[src/rtl/edge_detect_multi.sv]
// Multi-channel async-input edge detector: per-channel synchroniser, glitch filter,
// rise/fall/any-edge pulses and saturating edge counter.

module edge_detect_ch #(
  parameter int SYNC_STAGES = 2,
  parameter int FILTER_LEN  = 2,
  parameter int CNT_W       = 8,
  parameter bit RESET_BIT   = 1'b1
) (
  input  logic             clk,
  input  logic             n_rst,
  input  logic             d_i,
  input  logic             en_i,
  input  logic             cnt_clr_i,
  output logic             level_o,
  output logic             rise_o,
  output logic             fall_o,
  output logic             edge_o,
  output logic [CNT_W-1:0] cnt_o
);
  localparam int FCW = (FILTER_LEN > 1) ? $clog2(FILTER_LEN) : 1;
  localparam logic [FCW-1:0] FMAX = FCW'(FILTER_LEN - 1);

  logic [SYNC_STAGES-1:0] sync_q;
  logic                   s;
  logic                   level_q, level_d, prev_q;
  logic [FCW-1:0]         fcnt_q, fcnt_d;
  logic [CNT_W-1:0]       cnt_q, cnt_d;

  assign s = sync_q[SYNC_STAGES-1];

  // Filter counter drops to 0 whenever the sample agrees with level or en is low,
  // so any return to the current level restarts qualification.
  always_comb begin
    level_d = level_q;
    fcnt_d  = '0;
    if (en_i && (s != level_q)) begin
      if (fcnt_q == FMAX) level_d = s;
      else                fcnt_d  = fcnt_q + 1'b1;
    end
  end

  assign rise_o  = level_q & ~prev_q;
  assign fall_o  = ~level_q & prev_q;
  assign edge_o  = level_q ^ prev_q;
  assign level_o = level_q;
  assign cnt_o   = cnt_q;

  always_comb begin
    cnt_d = cnt_q;
    if (cnt_clr_i)              cnt_d = '0;
    else if (edge_o && ~&cnt_q) cnt_d = cnt_q + 1'b1;
  end

  always_ff @(posedge clk or negedge n_rst) begin
    if (!n_rst) begin
      sync_q  <= {SYNC_STAGES{RESET_BIT}};
      level_q <= RESET_BIT;
      prev_q  <= RESET_BIT;
      fcnt_q  <= '0;
      cnt_q   <= '0;
    end else begin
      sync_q[0] <= d_i;
      for (int k = 1; k < SYNC_STAGES; k++) sync_q[k] <= sync_q[k-1];
      level_q <= level_d;
      prev_q  <= level_q;
      fcnt_q  <= fcnt_d;
      cnt_q   <= cnt_d;
    end
  end
endmodule

module edge_detect_multi #(
  parameter int                NUM_CH      = 2,
  parameter int                SYNC_STAGES = 2,
  parameter int                FILTER_LEN  = 2,
  parameter logic [NUM_CH-1:0] RESET_VAL   = {NUM_CH{1'b1}},
  parameter int                CNT_W       = 8
) (
  input  logic                    clk,
  input  logic                    n_rst,
  input  logic [NUM_CH-1:0]       d_in,
  input  logic                    en,
  input  logic                    cnt_clr,
  output logic [NUM_CH-1:0]       level,
  output logic [NUM_CH-1:0]       rise,
  output logic [NUM_CH-1:0]       fall,
  output logic [NUM_CH-1:0]       d_edge,
  output logic [NUM_CH*CNT_W-1:0] edge_cnt
);
  for (genvar i = 0; i < NUM_CH; i++) begin : g_ch
    edge_detect_ch #(
      .SYNC_STAGES(SYNC_STAGES),
      .FILTER_LEN (FILTER_LEN),
      .CNT_W      (CNT_W),
      .RESET_BIT  (RESET_VAL[i])
    ) u_ch (
      .clk      (clk),
      .n_rst    (n_rst),
      .d_i      (d_in[i]),
      .en_i     (en),
      .cnt_clr_i(cnt_clr),
      .level_o  (level[i]),
      .rise_o   (rise[i]),
      .fall_o   (fall[i]),
      .edge_o   (d_edge[i]),
      .cnt_o    (edge_cnt[i*CNT_W +: CNT_W])
    );
  end
endmodule

[config.mk]
export PLATFORM = asap7
export DESIGN_NAME = edge_detect_multi
export DESIGN_NICKNAME = d
export VERILOG_FILES = /design/src/rtl/edge_detect_multi.sv
export SDC_FILE = /design/constraint.sdc
export NUM_CORES = 1
export LEC_CHECK = 0
export BUFFER_PORTS_ARGS = -buffer_cell BUFx2_ASAP7_75t_R
export CAP_MARGIN = 20
export CORE_ASPECT_RATIO = 1.25
export CORE_MARGIN = 1
export CORE_UTILIZATION = 45
export CORNER = TC
export CTS_BUF_LIST = BUFx2_ASAP7_75t_R BUFx4_ASAP7_75t_R BUFx8_ASAP7_75t_R
export CTS_CLUSTER_DIAMETER = 30
export DETAILED_ROUTE_END_ITERATION = 16
export MAX_ROUTING_LAYER = M5
export PLACE_DENSITY = 0.65
export SLEW_MARGIN = 20
export SYNTH_ARGS = -nofsm -noshare
export SYNTH_HDL_FRONTEND = slang
export SYNTH_HIERARCHICAL = 1
export SYNTH_MINIMUM_KEEP_SIZE = 0
export SYNTH_SLANG_ARGS = --single-unit
[constraint.sdc]
# times in ps, capacitances in fF
create_clock -name clk -period 320 [get_ports clk]
set_input_delay 64 -clock clk [delete_from_list [all_inputs] [get_ports clk]]
set_output_delay 64 -clock clk [all_outputs]
set_load 2 [all_outputs]
# After elaboration in Yosys (flattened, before gate mapping)
# Cells that the tools add are included.
[totals]
regBits = 26
inputBits = 6
output_inout_bits = 24
elab_cells = 46
[classes]
n_addsub = 4
n_eq_ne = 2
n_mux = 8
n_bitwise = 10
reduce_logical = 12
[op_table]
columns = ["cell", "count"]
rows = [
  ["two-way mux 8 bit", 4],
  ["adder 8 x 1 -> 8 bit (second input constant)", 2],
  ["AND reduction 8 bit", 2],
  ["bitwise AND 1 bit", 4],
  ["logical AND 1 bit", 4],
  ["two-way mux 1 bit", 4],
  ["NOT 1 bit", 4],
  ["AND reduction 2 bit", 2],
  ["nonzero test 2 bit", 2],
  ["adder 1 bit (second input constant)", 2],
  ["logical NOT 1 bit", 2],
  ["inequality test 1 bit", 2],
  ["XOR 1 bit", 2],
]

# Logic depth before layout (Yosys ltp)
# Gate-level depths: netlist (run 1).
[depth]
word_depth = 5
depth_mapped = 5
ltp_nobuf = 5

# Cells and area by module
# The synthesis (run 1) kept the hierarchy.
[modules_own_cells]
columns = ["module", "instances", "cells_per_inst", "area_each_um2", "seq_area_each_um2"]
rows = [
  ["edge_detect_ch", 2, 60, 9.185, 4.928],
]

# Least setup slack after synthesis (run 1)
# No wires, ideal clock.
[synth_timing]
path_type = "flip-flop to flip-flop"
from = "register g_ch[0].u_ch.level_q"
to = "register g_ch[0].u_ch.cnt_q[2]"
setup_ps = 18.8
arrival_time_ps = 214.3
required_ps = 301.2
slack_ps = 86.9
path_stages_with_launch = 6
n_path_buf = 0
period_less_slack_ps = 233.1
path_cell_list = "DFFASRHQNx1 > XNOR2x1 > INVx4 > OA211x2 > XNOR2x2 > AND2x2"
[synth_via]
elab_chain_len = 3
[synth_rtl]
columns = ["item", "line", "text"]
rows = [
  ["start, declared", "26", "logic level_q, level_d, prev_q;"],
  ["start signal, assigned", "65", "level_q <= level_d;"],
  ["XOR 1 bit", "45", "assign edge_o = level_q ^ prev_q;"],
  ["net d_edge[0]", "88", "output logic [NUM_CH-1:0] d_edge,"],
  ["logical AND 1 bit", "52", "else if (edge_o && ~&cnt_q) cnt_d = cnt_q + 1'b1;"],
  ["nonzero test 2 bit (no line)", "-", ""],
  ["end signal, assigned", "68", "cnt_q <= cnt_d;"],
  ["end, declared", "28", "logic [CNT_W-1:0] cnt_q, cnt_d;"],
]
# The timed path passes the listed nets, and every way through them passes these cells.
# A chain may end at the register's enable or synchronous reset.

# Worst setup path after layout (run 1)
[layout_timing]
from = "register g_ch[1].u_ch.level_q"
to = "output d_edge[1]"
[layout_via]
elab_chain_len = 1
[layout_rtl]
columns = ["item", "line"]
rows = [
  ["start, declared", "26"],
  ["start signal, assigned", "65"],
  ["XOR 1 bit", "45"],
  ["end, declared", "88"],
]
# No other way between the ends.

==> summary.md, run 1 <==
| Metric | Value |
|---|---|
| IO Pins | 30 |
| Horiz. Die Dim | 7.71 µm |
| Seq. cell area | 9.86 µm² |
| Clock Latency Late Sink | just over 50 ps |
| DP Cell Count | 225 |
| Synth Register Bits | 26 |
| Multi-input gate area | 7.20 µm² |
| Final HPWL DP | 245 µm |
| Clk root buf | BUFx2 |
| Slew @ Worst Pin | 129 ps |
| Die Ht | 9.14 µm |
| Tmin final | between 200 and 300 ps |
| Core area | 39.8 µm² |
| P&R area growth vs syn | 27.6% |
| Leakage power | 15.5 nW |
| Post-Synthesis Cells | 120 |
| Xor-xnor portion of the synthesized cell area | slightly above 7% |
| Synth cell count leaders | DFFASRHQNx1, INVx1, AND3x1 |
| Finished Layout Cells | 229 |
| Power density over the cells | 13300 nW/µm² |
| Number of failing hold endpoints at the final stage | 0 |
| DRT M2 WL | 119 µm |
| Yosys top cell area share | between 50% and 60% |
| Antenna Cells | 0 |
| # nets final | 184 |
| VDD IR max | 0.00458 V |
| Vias | 1230 |
| Max-slew violation count | 0 |
| FP Rows | 26 |
| Post-CTS Hold Buffers | 0 |
| Setup_tns | 0 ps |
| Worst EP required | approximately 260 ps |
| CP peak stage delay | 86 ps |
| Largest family of logic cells by synthesized area | simple AND/OR/NAND/NOR gates |
| Gpl congestion | 0.546 |
| H-tree levels | 1 |
| Startpoint types | flop |
| Via/cell ratio | between 5 and 6 |
| Largest net degree at the start of global routing | 27 |
| Clk slew on worst S/H paths | roughly 44 ps |
| FFs w/ async S/R, synth | 100% |
| Achievable Freq | roughly 3500 MHz |
| Largest area contributor in the netlist | DFFASRHQNx1 |
| Cts bufs inserted | 3 |
| Max Cap Viol | 0 |
| Routed length on M4 | 21 µm |
| Deepest clock path buffer count | 2 |
| Adder-Cell Fraction of Synth Area | 0% |
| Fillers | ~230 |
| CP arrival | 219 ps |
| Die area | 70.5 µm² |
| Post-layout utilization of the core | 58.9% |
| Vias in the first global route | 1264 |
| Area contributors post-synth | DFFASRHQNx1, INVx1, AND3x1 |
| Buf+Inv Stages, Crit Path | 2 |
| DR WL/cell | ~1.4 µm |
| Overall Power | between 0.3 and 0.4 mW |
| CTS tree | done |
| Final period util | 88.5% |
| RSZ-0062 raised after global routing | no |
| Count leader, synth | DFFASRHQNx1 |
| First-pass DRT Iterations | 2 |
| Simple-gate portion of the synthesized area | 19.8% |
| Layout cell share with drive strength beyond 1 | 32.2% |
| Sequential fraction of the synthesis area | 53.7% |
| Worst-path fanout max | 4 |
| Setup Skew | 6.35 ps |
| First-pass GRT wire length | approximately 550 µm |
| Antenna Violating Nets Remaining | 0 |
| Final setup fails | 0 |
| Final routed DRC violation total | 0 |
| Cts repair resizes | 0 |
| Crit Path Class | flop to output pin |
| Compound-Gate Fraction of Synth Area | roughly an eighth |
| Syn Area/Cell | 0.153 µm² |
| Critical-path cell list | XNOR2x1, INVx4, BUFx2 |
| Hold Crit Class | input pin to flop |
| Postcts setup bufs | 0 |
| Post-synthesis cell type count | 21 |
| Post-Route WL | 312 µm |
| Status | complete, no violations |
| All-Layer GR Usage | under 10% |
| Dominant synthesized flop cell | DFFASRHQNx1 |
| Starting DRC count in detailed routing | 26 |
| YS warnings | 34 |
| Rel. slew slack | 59.7% |
| Family with the most delay on the worst path | flip-flops |
| Buffers on Ports | 29 |
| Cell Area, Synth | 18.4 µm² |
| Crit. End Element | output pin |
| CTS sink cnt | 26 |
| Grt total ovfl | 0 |
| Starting density of the core | a little under half |
| M3 WL | 162 µm |
| CP max-delay cell | DFFASRHQNx1 |
## final timing paths
kind / slack [ps] / from / cells past startpoint / end
max reg2reg: 71 / g_ch[1].u_ch/level_o / 5 / g_ch[1].u_ch/cnt_o[2]
max: 37 / g_ch[1].u_ch/level_o / 3 / d_edge[1]
min: 5 / d_in[1] / 1 / g_ch[1].u_ch/sync_q[0]
max in group asynchronous: 232 / n_rst / 1 / g_ch[0].u_ch/level_o
min in group asynchronous: 27 / n_rst / 1 / g_ch[0].u_ch/cnt_o[5]
min reg2reg: 45 / g_ch[0].u_ch/sync_q[0] / 1 / g_ch[0].u_ch/sync_q[1]
## sequential cells by signal, indices dropped and copies added, names as in the netlist
name / count
g_ch.u_ch/cnt_o: 16
g_ch.u_ch/fcnt_q: 2
g_ch.u_ch/level_o: 2
g_ch.u_ch/prev_q: 2
g_ch.u_ch/sync_q: 4
## routing by layer
| metal | track usage, % | share of wire, % | up-vias |
|---|---|---|---|
| M1 | - | - | 477 |
| M2 | 12.5 | 38 | 676 |
| M3 | 12.0 | 52 | 64 |
| M4 | 1.30 | 6.7 | 13 |
| M5 | 1.95 | 2.9 | 0 |
| M6 | - | 0 | 0 |
| M7 | - | 0 | - |
## cell usage in the layout, fill, tap and decap left out
cell type / n
BUFx2: 32
DFFASRHQNx1: 26
TIEHIx1: 26
INVx1: 24
AND3x1: 8
AND2x2: 6
OA211x2: 6
OAI21x1: 6
OR3x1: 6
NOR2x1: 4
OR4x1: 4
XNOR2x2: 4
AOI21x1: 4
NAND2x1: 4
XNOR2x1: 2
INVx4: 2
XOR2x2: 2
OA21x2: 2
NOR3x1: 2
OR5x1: 2
OR4x2: 2
AO21x1: 2
BUFx8: 1
## power breakdown
part	total, mW	leakage, nW	switching, mW	internal (mW)
Combinational	0.151	11.0	0.0821	0.0691
Sequential	0.113	4.10	0.0216	0.0916
Clock	0.0480	0.443	0.0278	0.0202
## layout make-up
cell class,count,area share (%)
Sequential cell,26,42.0
Multi-Input combinational cell,66,30.7
Timing Repair Buffer,29,9.02
Tap cell,52,6.47
Inverter,26,5.22
Tie cell,26,4.85
Clock buffer,4,1.68
## stage by stage
stage | area (µm²) | hold slack, ps | setup slack (ps)
4_1_cts | 23.4 | 3.50 | 34.2
5_1_grt | 23.4 | 2.39 | 29.0
3_5_place_dp | 23.1 | 47.9 | 79.7
6_report | 23.4 | 4.68 | 36.8
3_3_place_gp | 23.1 | 46.9 | 81.7
2_1_floorplan | 19.4 | 37.3 | 86.9
## logic make-up (layout without fill, tap and decap cells)
kind of cell,after synthesis,count (layout)
flip-flops,26,26
XOR/XNOR,8,8
other,2,26
AO/OA/AOI/OAI,20,20
buffers and inverters,26,59
AND/OR/NAND/NOR,38,38
(Power assumes the default switching activity.)
==> inputs of run 2 (changes only) <==
--- a/config.mk
+++ b/config.mk
@@ -8,7 +8,7 @@
 export BUFFER_PORTS_ARGS = -buffer_cell BUFx2_ASAP7_75t_R
 export CAP_MARGIN = 20
 export CORE_ASPECT_RATIO = 1.25
-export CORE_MARGIN = 1
+export CORE_MARGIN = 1.5
 export CORE_UTILIZATION = 45
 export CORNER = TC
 export CTS_BUF_LIST = BUFx2_ASAP7_75t_R BUFx4_ASAP7_75t_R BUFx8_ASAP7_75t_R
==> summary.md, run 2 (synthesis gave the netlist of run 1 again) <==
| Metric | Value |
|---|---|
| Crit Path Class | flop to output pin |
| Rel. slew slack | 59.3% |
| Final setup fails | 0 |
| Worst EP required | 256 ps |
| Layout cell share with drive strength beyond 1 | 32.2% |
| Setup_tns | 0 ps |
| DR WL/cell | 1.42 µm |
| Grt total ovfl | 0 |
| Setup Skew | 4.53 ps |
| DP Cell Count | roughly 230 |
| Die Ht | between 10 and 15 µm |
| Fillers | 248 |
| Cts repair resizes | 0 |
| Power density over the cells | 13300 nW/µm² |
| # nets final | approximately 180 |
| Horiz. Die Dim | 8.71 µm |
| H-tree levels | 1 |
| Final routed DRC violation total | 0 |
| Max Cap Viol | 0 |
| CP arrival | 219 ps |
| Deepest clock path buffer count | 2 |
| Finished Layout Cells | 229 |
| Largest net degree at the start of global routing | 27 |
| P&R area growth vs syn | 27.6% |
| FP Rows | 26 |
| Slew @ Worst Pin | 130 ps |
| Starting density of the core | 46.2% |
| Clk slew on worst S/H paths | 43 ps |
| Most common cell after layout, fill and taps aside | BUFx2 |
| All-Layer GR Usage | 6.06% |
| Status | complete, no violations |
| VDD IR max | 0.00515 V |
| Commonest non-fill, non-tap cells in the layout | BUFx2, DFFASRHQNx1, TIEHIx1 |
| Postcts setup bufs | 0 |
| Max FFs per register | 16 |
| Core area | 39.8 µm² |
| Vias in the first global route | 1247 |
| Tmin final | 283 ps |
| Number of failing hold endpoints at the final stage | 0 |
| CTS sink cnt | 26 |
| Crit. End Element | output pin |
| Die area | 88.4 µm² |
| Startpoint types | flop |
| Starting DRC count in detailed routing | 20 |
| Post-CTS Hold Buffers | 0 |
| Hold Crit Class | input pin to flop |
| RSZ-0062 raised after global routing | no |
| Final period util | approximately nine tenths |
| Vias | 1230 |
| Via/cell ratio | 5.37 |
| Clk root buf | BUFx2 |
| Worst-path fanout max | 4 |
| CTS tree | done |
| Clock Latency Late Sink | 50 ps |
| Gpl congestion | 0.549 |
| Final HPWL DP | 261 µm |
| Max-slew violation count | 0 |
| Antenna Violating Nets Remaining | 0 |
| Leakage power | 15.5 nW |
| Buffers on Ports | 29 |
| Achievable Freq | 3540 MHz |
| IO Pins | 30 |
| Antenna Cells | 0 |
| First-pass GRT wire length | 540 µm |
| Cts bufs inserted | 3 |
| First-pass DRT Iterations | 2 |
| Post-Route WL | about 330 µm |
| Post-layout utilization of the core | 58.9% |
-- run 2: cell counts in the layout (fill, tap and decap cells not counted) --
No cell type changed its count.
-- run 2: final cells by class --
type,count,area (µm²),share of cell area [%]
multi-input combinational,66,7.20,30.7
sequential,26,9.86,42.0
tie,26,1.14,4.85
clock buffer,4,0.394,1.68
timing repair buffer,29,2.11,9.02
inverter,26,1.22,5.22
tap,52,1.52,6.47
-- run 2: where the power goes --
| part | switching, mW | internal [mW] | total (mW) |
|---|---|---|---|
| Combinational | 0.0817 | 0.0691 | 0.151 |
| Clock | 0.0280 | 0.0202 | 0.0482 |
| Sequential | 0.0213 | 0.0916 | 0.113 |
| Total | 0.131 | 0.181 | 0.312 |
-- run 2: routing by layer --
layer	wire [µm]	GRT usage, %
M3	170	9.92
M2	117	9.49
M5	14	1.74
M6	0	-
M7	0	-
M4	23	1.47
-- run 2: through the flow --
step	total power, mW	area (µm²)	setup slack, ps	hold slack, ps
after floorplan	0.228	19.4	86.9	37.3
after detailed placement	0.269	23.1	79.1	47.9
after global placement	0.266	23.1	82.8	46.8
after CTS	0.315	23.4	34.0	3.92
final	0.312	23.4	37.2	5.74
after global routing	0.325	23.4	27.7	2.10
-- run 2: worst paths after layout --
kind / start / end / slack (ps) / cells after the start
worst max-delay path: g_ch[1].u_ch/level_o / d_edge[1] / 37 / 3
worst min-delay path: d_in[1] / g_ch[1].u_ch/sync_q[0] / 6 / 1
worst max register to register: g_ch[1].u_ch/level_o / g_ch[1].u_ch/cnt_o[2] / 72 / 5
worst min register to register: g_ch[1].u_ch/sync_q[0] / g_ch[1].u_ch/sync_q[1] / 45 / 1
max in group asynchronous: n_rst / g_ch[0].u_ch/prev_q / 229 / 1
min in group asynchronous: n_rst / g_ch[1].u_ch/cnt_o[4] / 25 / 1
-- run 2: worst max-delay path, cell delays in order, from the launching register on --
cell and delay (ps):
DFFASRHQNx1 87, XNOR2x1 44, INVx4 15, BUFx2 22
==> inputs of run 3 (changes only) <==
--- a/config.mk
+++ b/config.mk
@@ -15,7 +15,7 @@
 export CTS_CLUSTER_DIAMETER = 30
 export DETAILED_ROUTE_END_ITERATION = 16
 export MAX_ROUTING_LAYER = M5
-export PLACE_DENSITY = 0.65
+export PLACE_DENSITY = 0.67
 export SLEW_MARGIN = 20
 export SYNTH_ARGS = -nofsm -noshare
 export SYNTH_HDL_FRONTEND = slang
==> constraint.sdc (replaced) <==
# times in ps, capacitances in fF
create_clock -name clk -period 260 [get_ports clk]
set_input_delay 52 -clock clk [delete_from_list [all_inputs] [get_ports clk]]
set_output_delay 52 -clock clk [all_outputs]
set_load 2 [all_outputs]
==> summary.md, run 3 (synthesis gave the netlist of run 1 again) <==
| Metric | Value |
|---|---|
| Final routed DRC violation total | 0 |
| Cts bufs inserted | 3 |
| Family with the most delay on the worst path | flip-flops |
| Deepest clock path buffer count | 2 |
| P&R area growth vs syn | 36.0% |
| CTS sink cnt | 26 |
| Finished Layout Cells | 244 |
| Starting DRC count in detailed routing | 24 |
| Setup_tns | 0 ps |
| Worst EP required | 208 ps |
| Max Cap Viol | 0 |
| Crit. End Element | output pin |
| DRT M2 WL | 127 µm |
| Crit Path Class | flop to output pin |
| Buf+Inv Stages, Crit Path | 3 |
| WHS Endpoint | g_ch[0].u_ch/sync_q[0] |
| Die area | 88.4 µm² |
| Most common cell after layout, fill and taps aside | BUFx2 |
| FP Rows | 26 |
| Final HPWL DP | ~270 µm |
| Worst-path fanout max | 4 |
| Final period util | 97.1% |
| Achievable Freq | between 3000 and 4000 MHz |
| Antenna Violating Nets Remaining | 0 |
| Antenna Cells | 0 |
| # nets final | 199 |
| CP peak stage delay | 75 ps |
| Status | complete, no violations |
| DP Cell Count | 231 |
| Startpoint types | flop |
| Gpl congestion | ~0.54 |
| Cells on worst reg2reg path | 4 |
| Vias | 1318 |
| Largest net degree at the start of global routing | 27 |
| Hold Crit Class | input pin to flop |
| IO Pins | 30 |
| Reg-to-Reg Start | g_ch[0].u_ch/cnt_o[0] |
| Starting density of the core | 46.2% |
| Clock Latency Late Sink | 50 ps |
| Slew @ Worst Pin | 133 ps |
| Reg-to-reg slack, setup | 15 ps |
| Vias in the first global route | between 1000 and 1500 |
| Final setup fails | 0 |
| Worst Hold Path Cells | 2 |
| Die Ht | 10.1 µm |
| Core area | around 40 µm² |
| Max-slew violation count | 0 |
| All-Layer GR Usage | 6.26% |
| Commonest non-fill, non-tap cells in the layout | BUFx2, DFFASRHQNx1, TIEHIx1 |
| Horiz. Die Dim | slightly below 9 µm |
| Hold path start | d_in[0] |
| Power density over the cells | roughly 18000 nW/µm² |
| RR Endpoint | g_ch[0].u_ch/cnt_o[2] |
| Clk slew on worst S/H paths | between 40 and 50 ps |
| First-pass DRT Iterations | 2 |
| M3 WL | 181 µm |
| Grt total ovfl | 0 |
| Clk root buf | BUFx2 |
| Critical-path cell list | BUFx3, INVx3, AND2x2, BUFx6f |
| Via/cell ratio | around 5.4 |
| VDD IR max | 0.00626 V |
| CP max-delay cell | DFFASRHQNx1 |
| First-pass GRT wire length | 557 µm |
| Post-Route WL | around 350 µm |
| Layout cell share with drive strength beyond 1 | between 30% and 40% |
| DR WL/cell | 1.44 µm |
| Leakage power | 18.0 nW |
| Rel. slew slack | 58.5% |
| Max FFs per register | 16 |
| Buffers on Ports | 29 |
| H-tree levels | 1 |
| CTS tree | done |
| Number of failing hold endpoints at the final stage | 0 |
| Setup Skew | 4.92 ps |
| RSZ-0062 raised after global routing | no |
| Routed length on M4 | 28 µm |
| CP arrival | 200 ps |
| Tmin final | 252 ps |
[run 3: changes by cell type in the layout (fill, tap and decap cells not counted), sizes merged]
| cell | change |
|---|---|
| BUF | +15 |
[run 3: timing repair]
item	4_1_cts	5_1_grt
hold endpoints to repair	2	0
pin swaps	0	2
gates resized for setup	4	5
endpoints found under the setup margin	6	5
hold buffers	2	0
setup buffers	3	4
[run 3: worst max-delay path by stage]
stage | start | to | slack (ps) | cells past startpoint
6_report | g_ch[1].u_ch/level_o | rise[1] | 8 | 4
5_1_grt | g_ch[1].u_ch/level_o | rise[1] | 0.6 | 4
4_1_cts | g_ch[1].u_ch/level_o | rise[1] | 0.8 | 4
3_5_place_dp | g_ch[0].u_ch/cnt_o[0] | g_ch[0].u_ch/cnt_o[2] | 21 | 4
3_3_place_gp | g_ch[1].u_ch/cnt_o[0] | g_ch[1].u_ch/cnt_o[2] | 26 | 4
2_1_floorplan | g_ch[0].u_ch/level_o | g_ch[0].u_ch/cnt_o[2] | 27 | 5
[run 3: layer usage]
| metal | share of wire [%] | up-vias | GRT usage (%) |
|---|---|---|---|
| M1 | - | 505 | - |
| M2 | 36 | 723 | 9.64 |
| M3 | 51 | 75 | 10.5 |
| M4 | 8.0 | 15 | 1.51 |
| M5 | 4.3 | 0 | 1.65 |
| M6 | 0 | 0 | - |
| M7 | 0 | - | - |
[run 3: worst register-to-register path, delay by kind of cell (launching register included)]
kind | cells | stage delay, ps
xor gates and xnor gates | 1 | 31
AOI/OAI and AO/OA | 1 | 44
and+or+nand+nor | 2 | 77
DFF | 1 | 83
[run 3: final cells by class]
type	instances	area (µm²)
clock buffer	4	0.394
fill	222	14.8
inverter	26	1.28
multi-input combinational	66	7.26
sequential	26	9.86
tap	52	1.52
tie	26	1.14
timing repair buffer	44	3.54
[run 3: report_power, final]
part	total [mW]	internal (mW)	switching [mW]
Sequential	0.134	0.113	0.0209
Combinational	0.244	0.124	0.121
Clock	0.0595	0.0249	0.0346
[run 3: per-stage QoR]
step                cell area, µm²  hold WS [ps]  utilization, %  power [mW]  worst slack, ps
finish                        25.0          10.5            62.8       0.438             7.62
global route                  25.0          7.62            62.8       0.453            0.559
CTS                           24.4          9.52            61.4       0.407            0.812
floorplan                     19.4          25.3               -       0.280             26.9
detailed placement            23.6          47.4            59.2       0.337             20.8
global placement              23.6          47.0            59.2       0.334             25.7
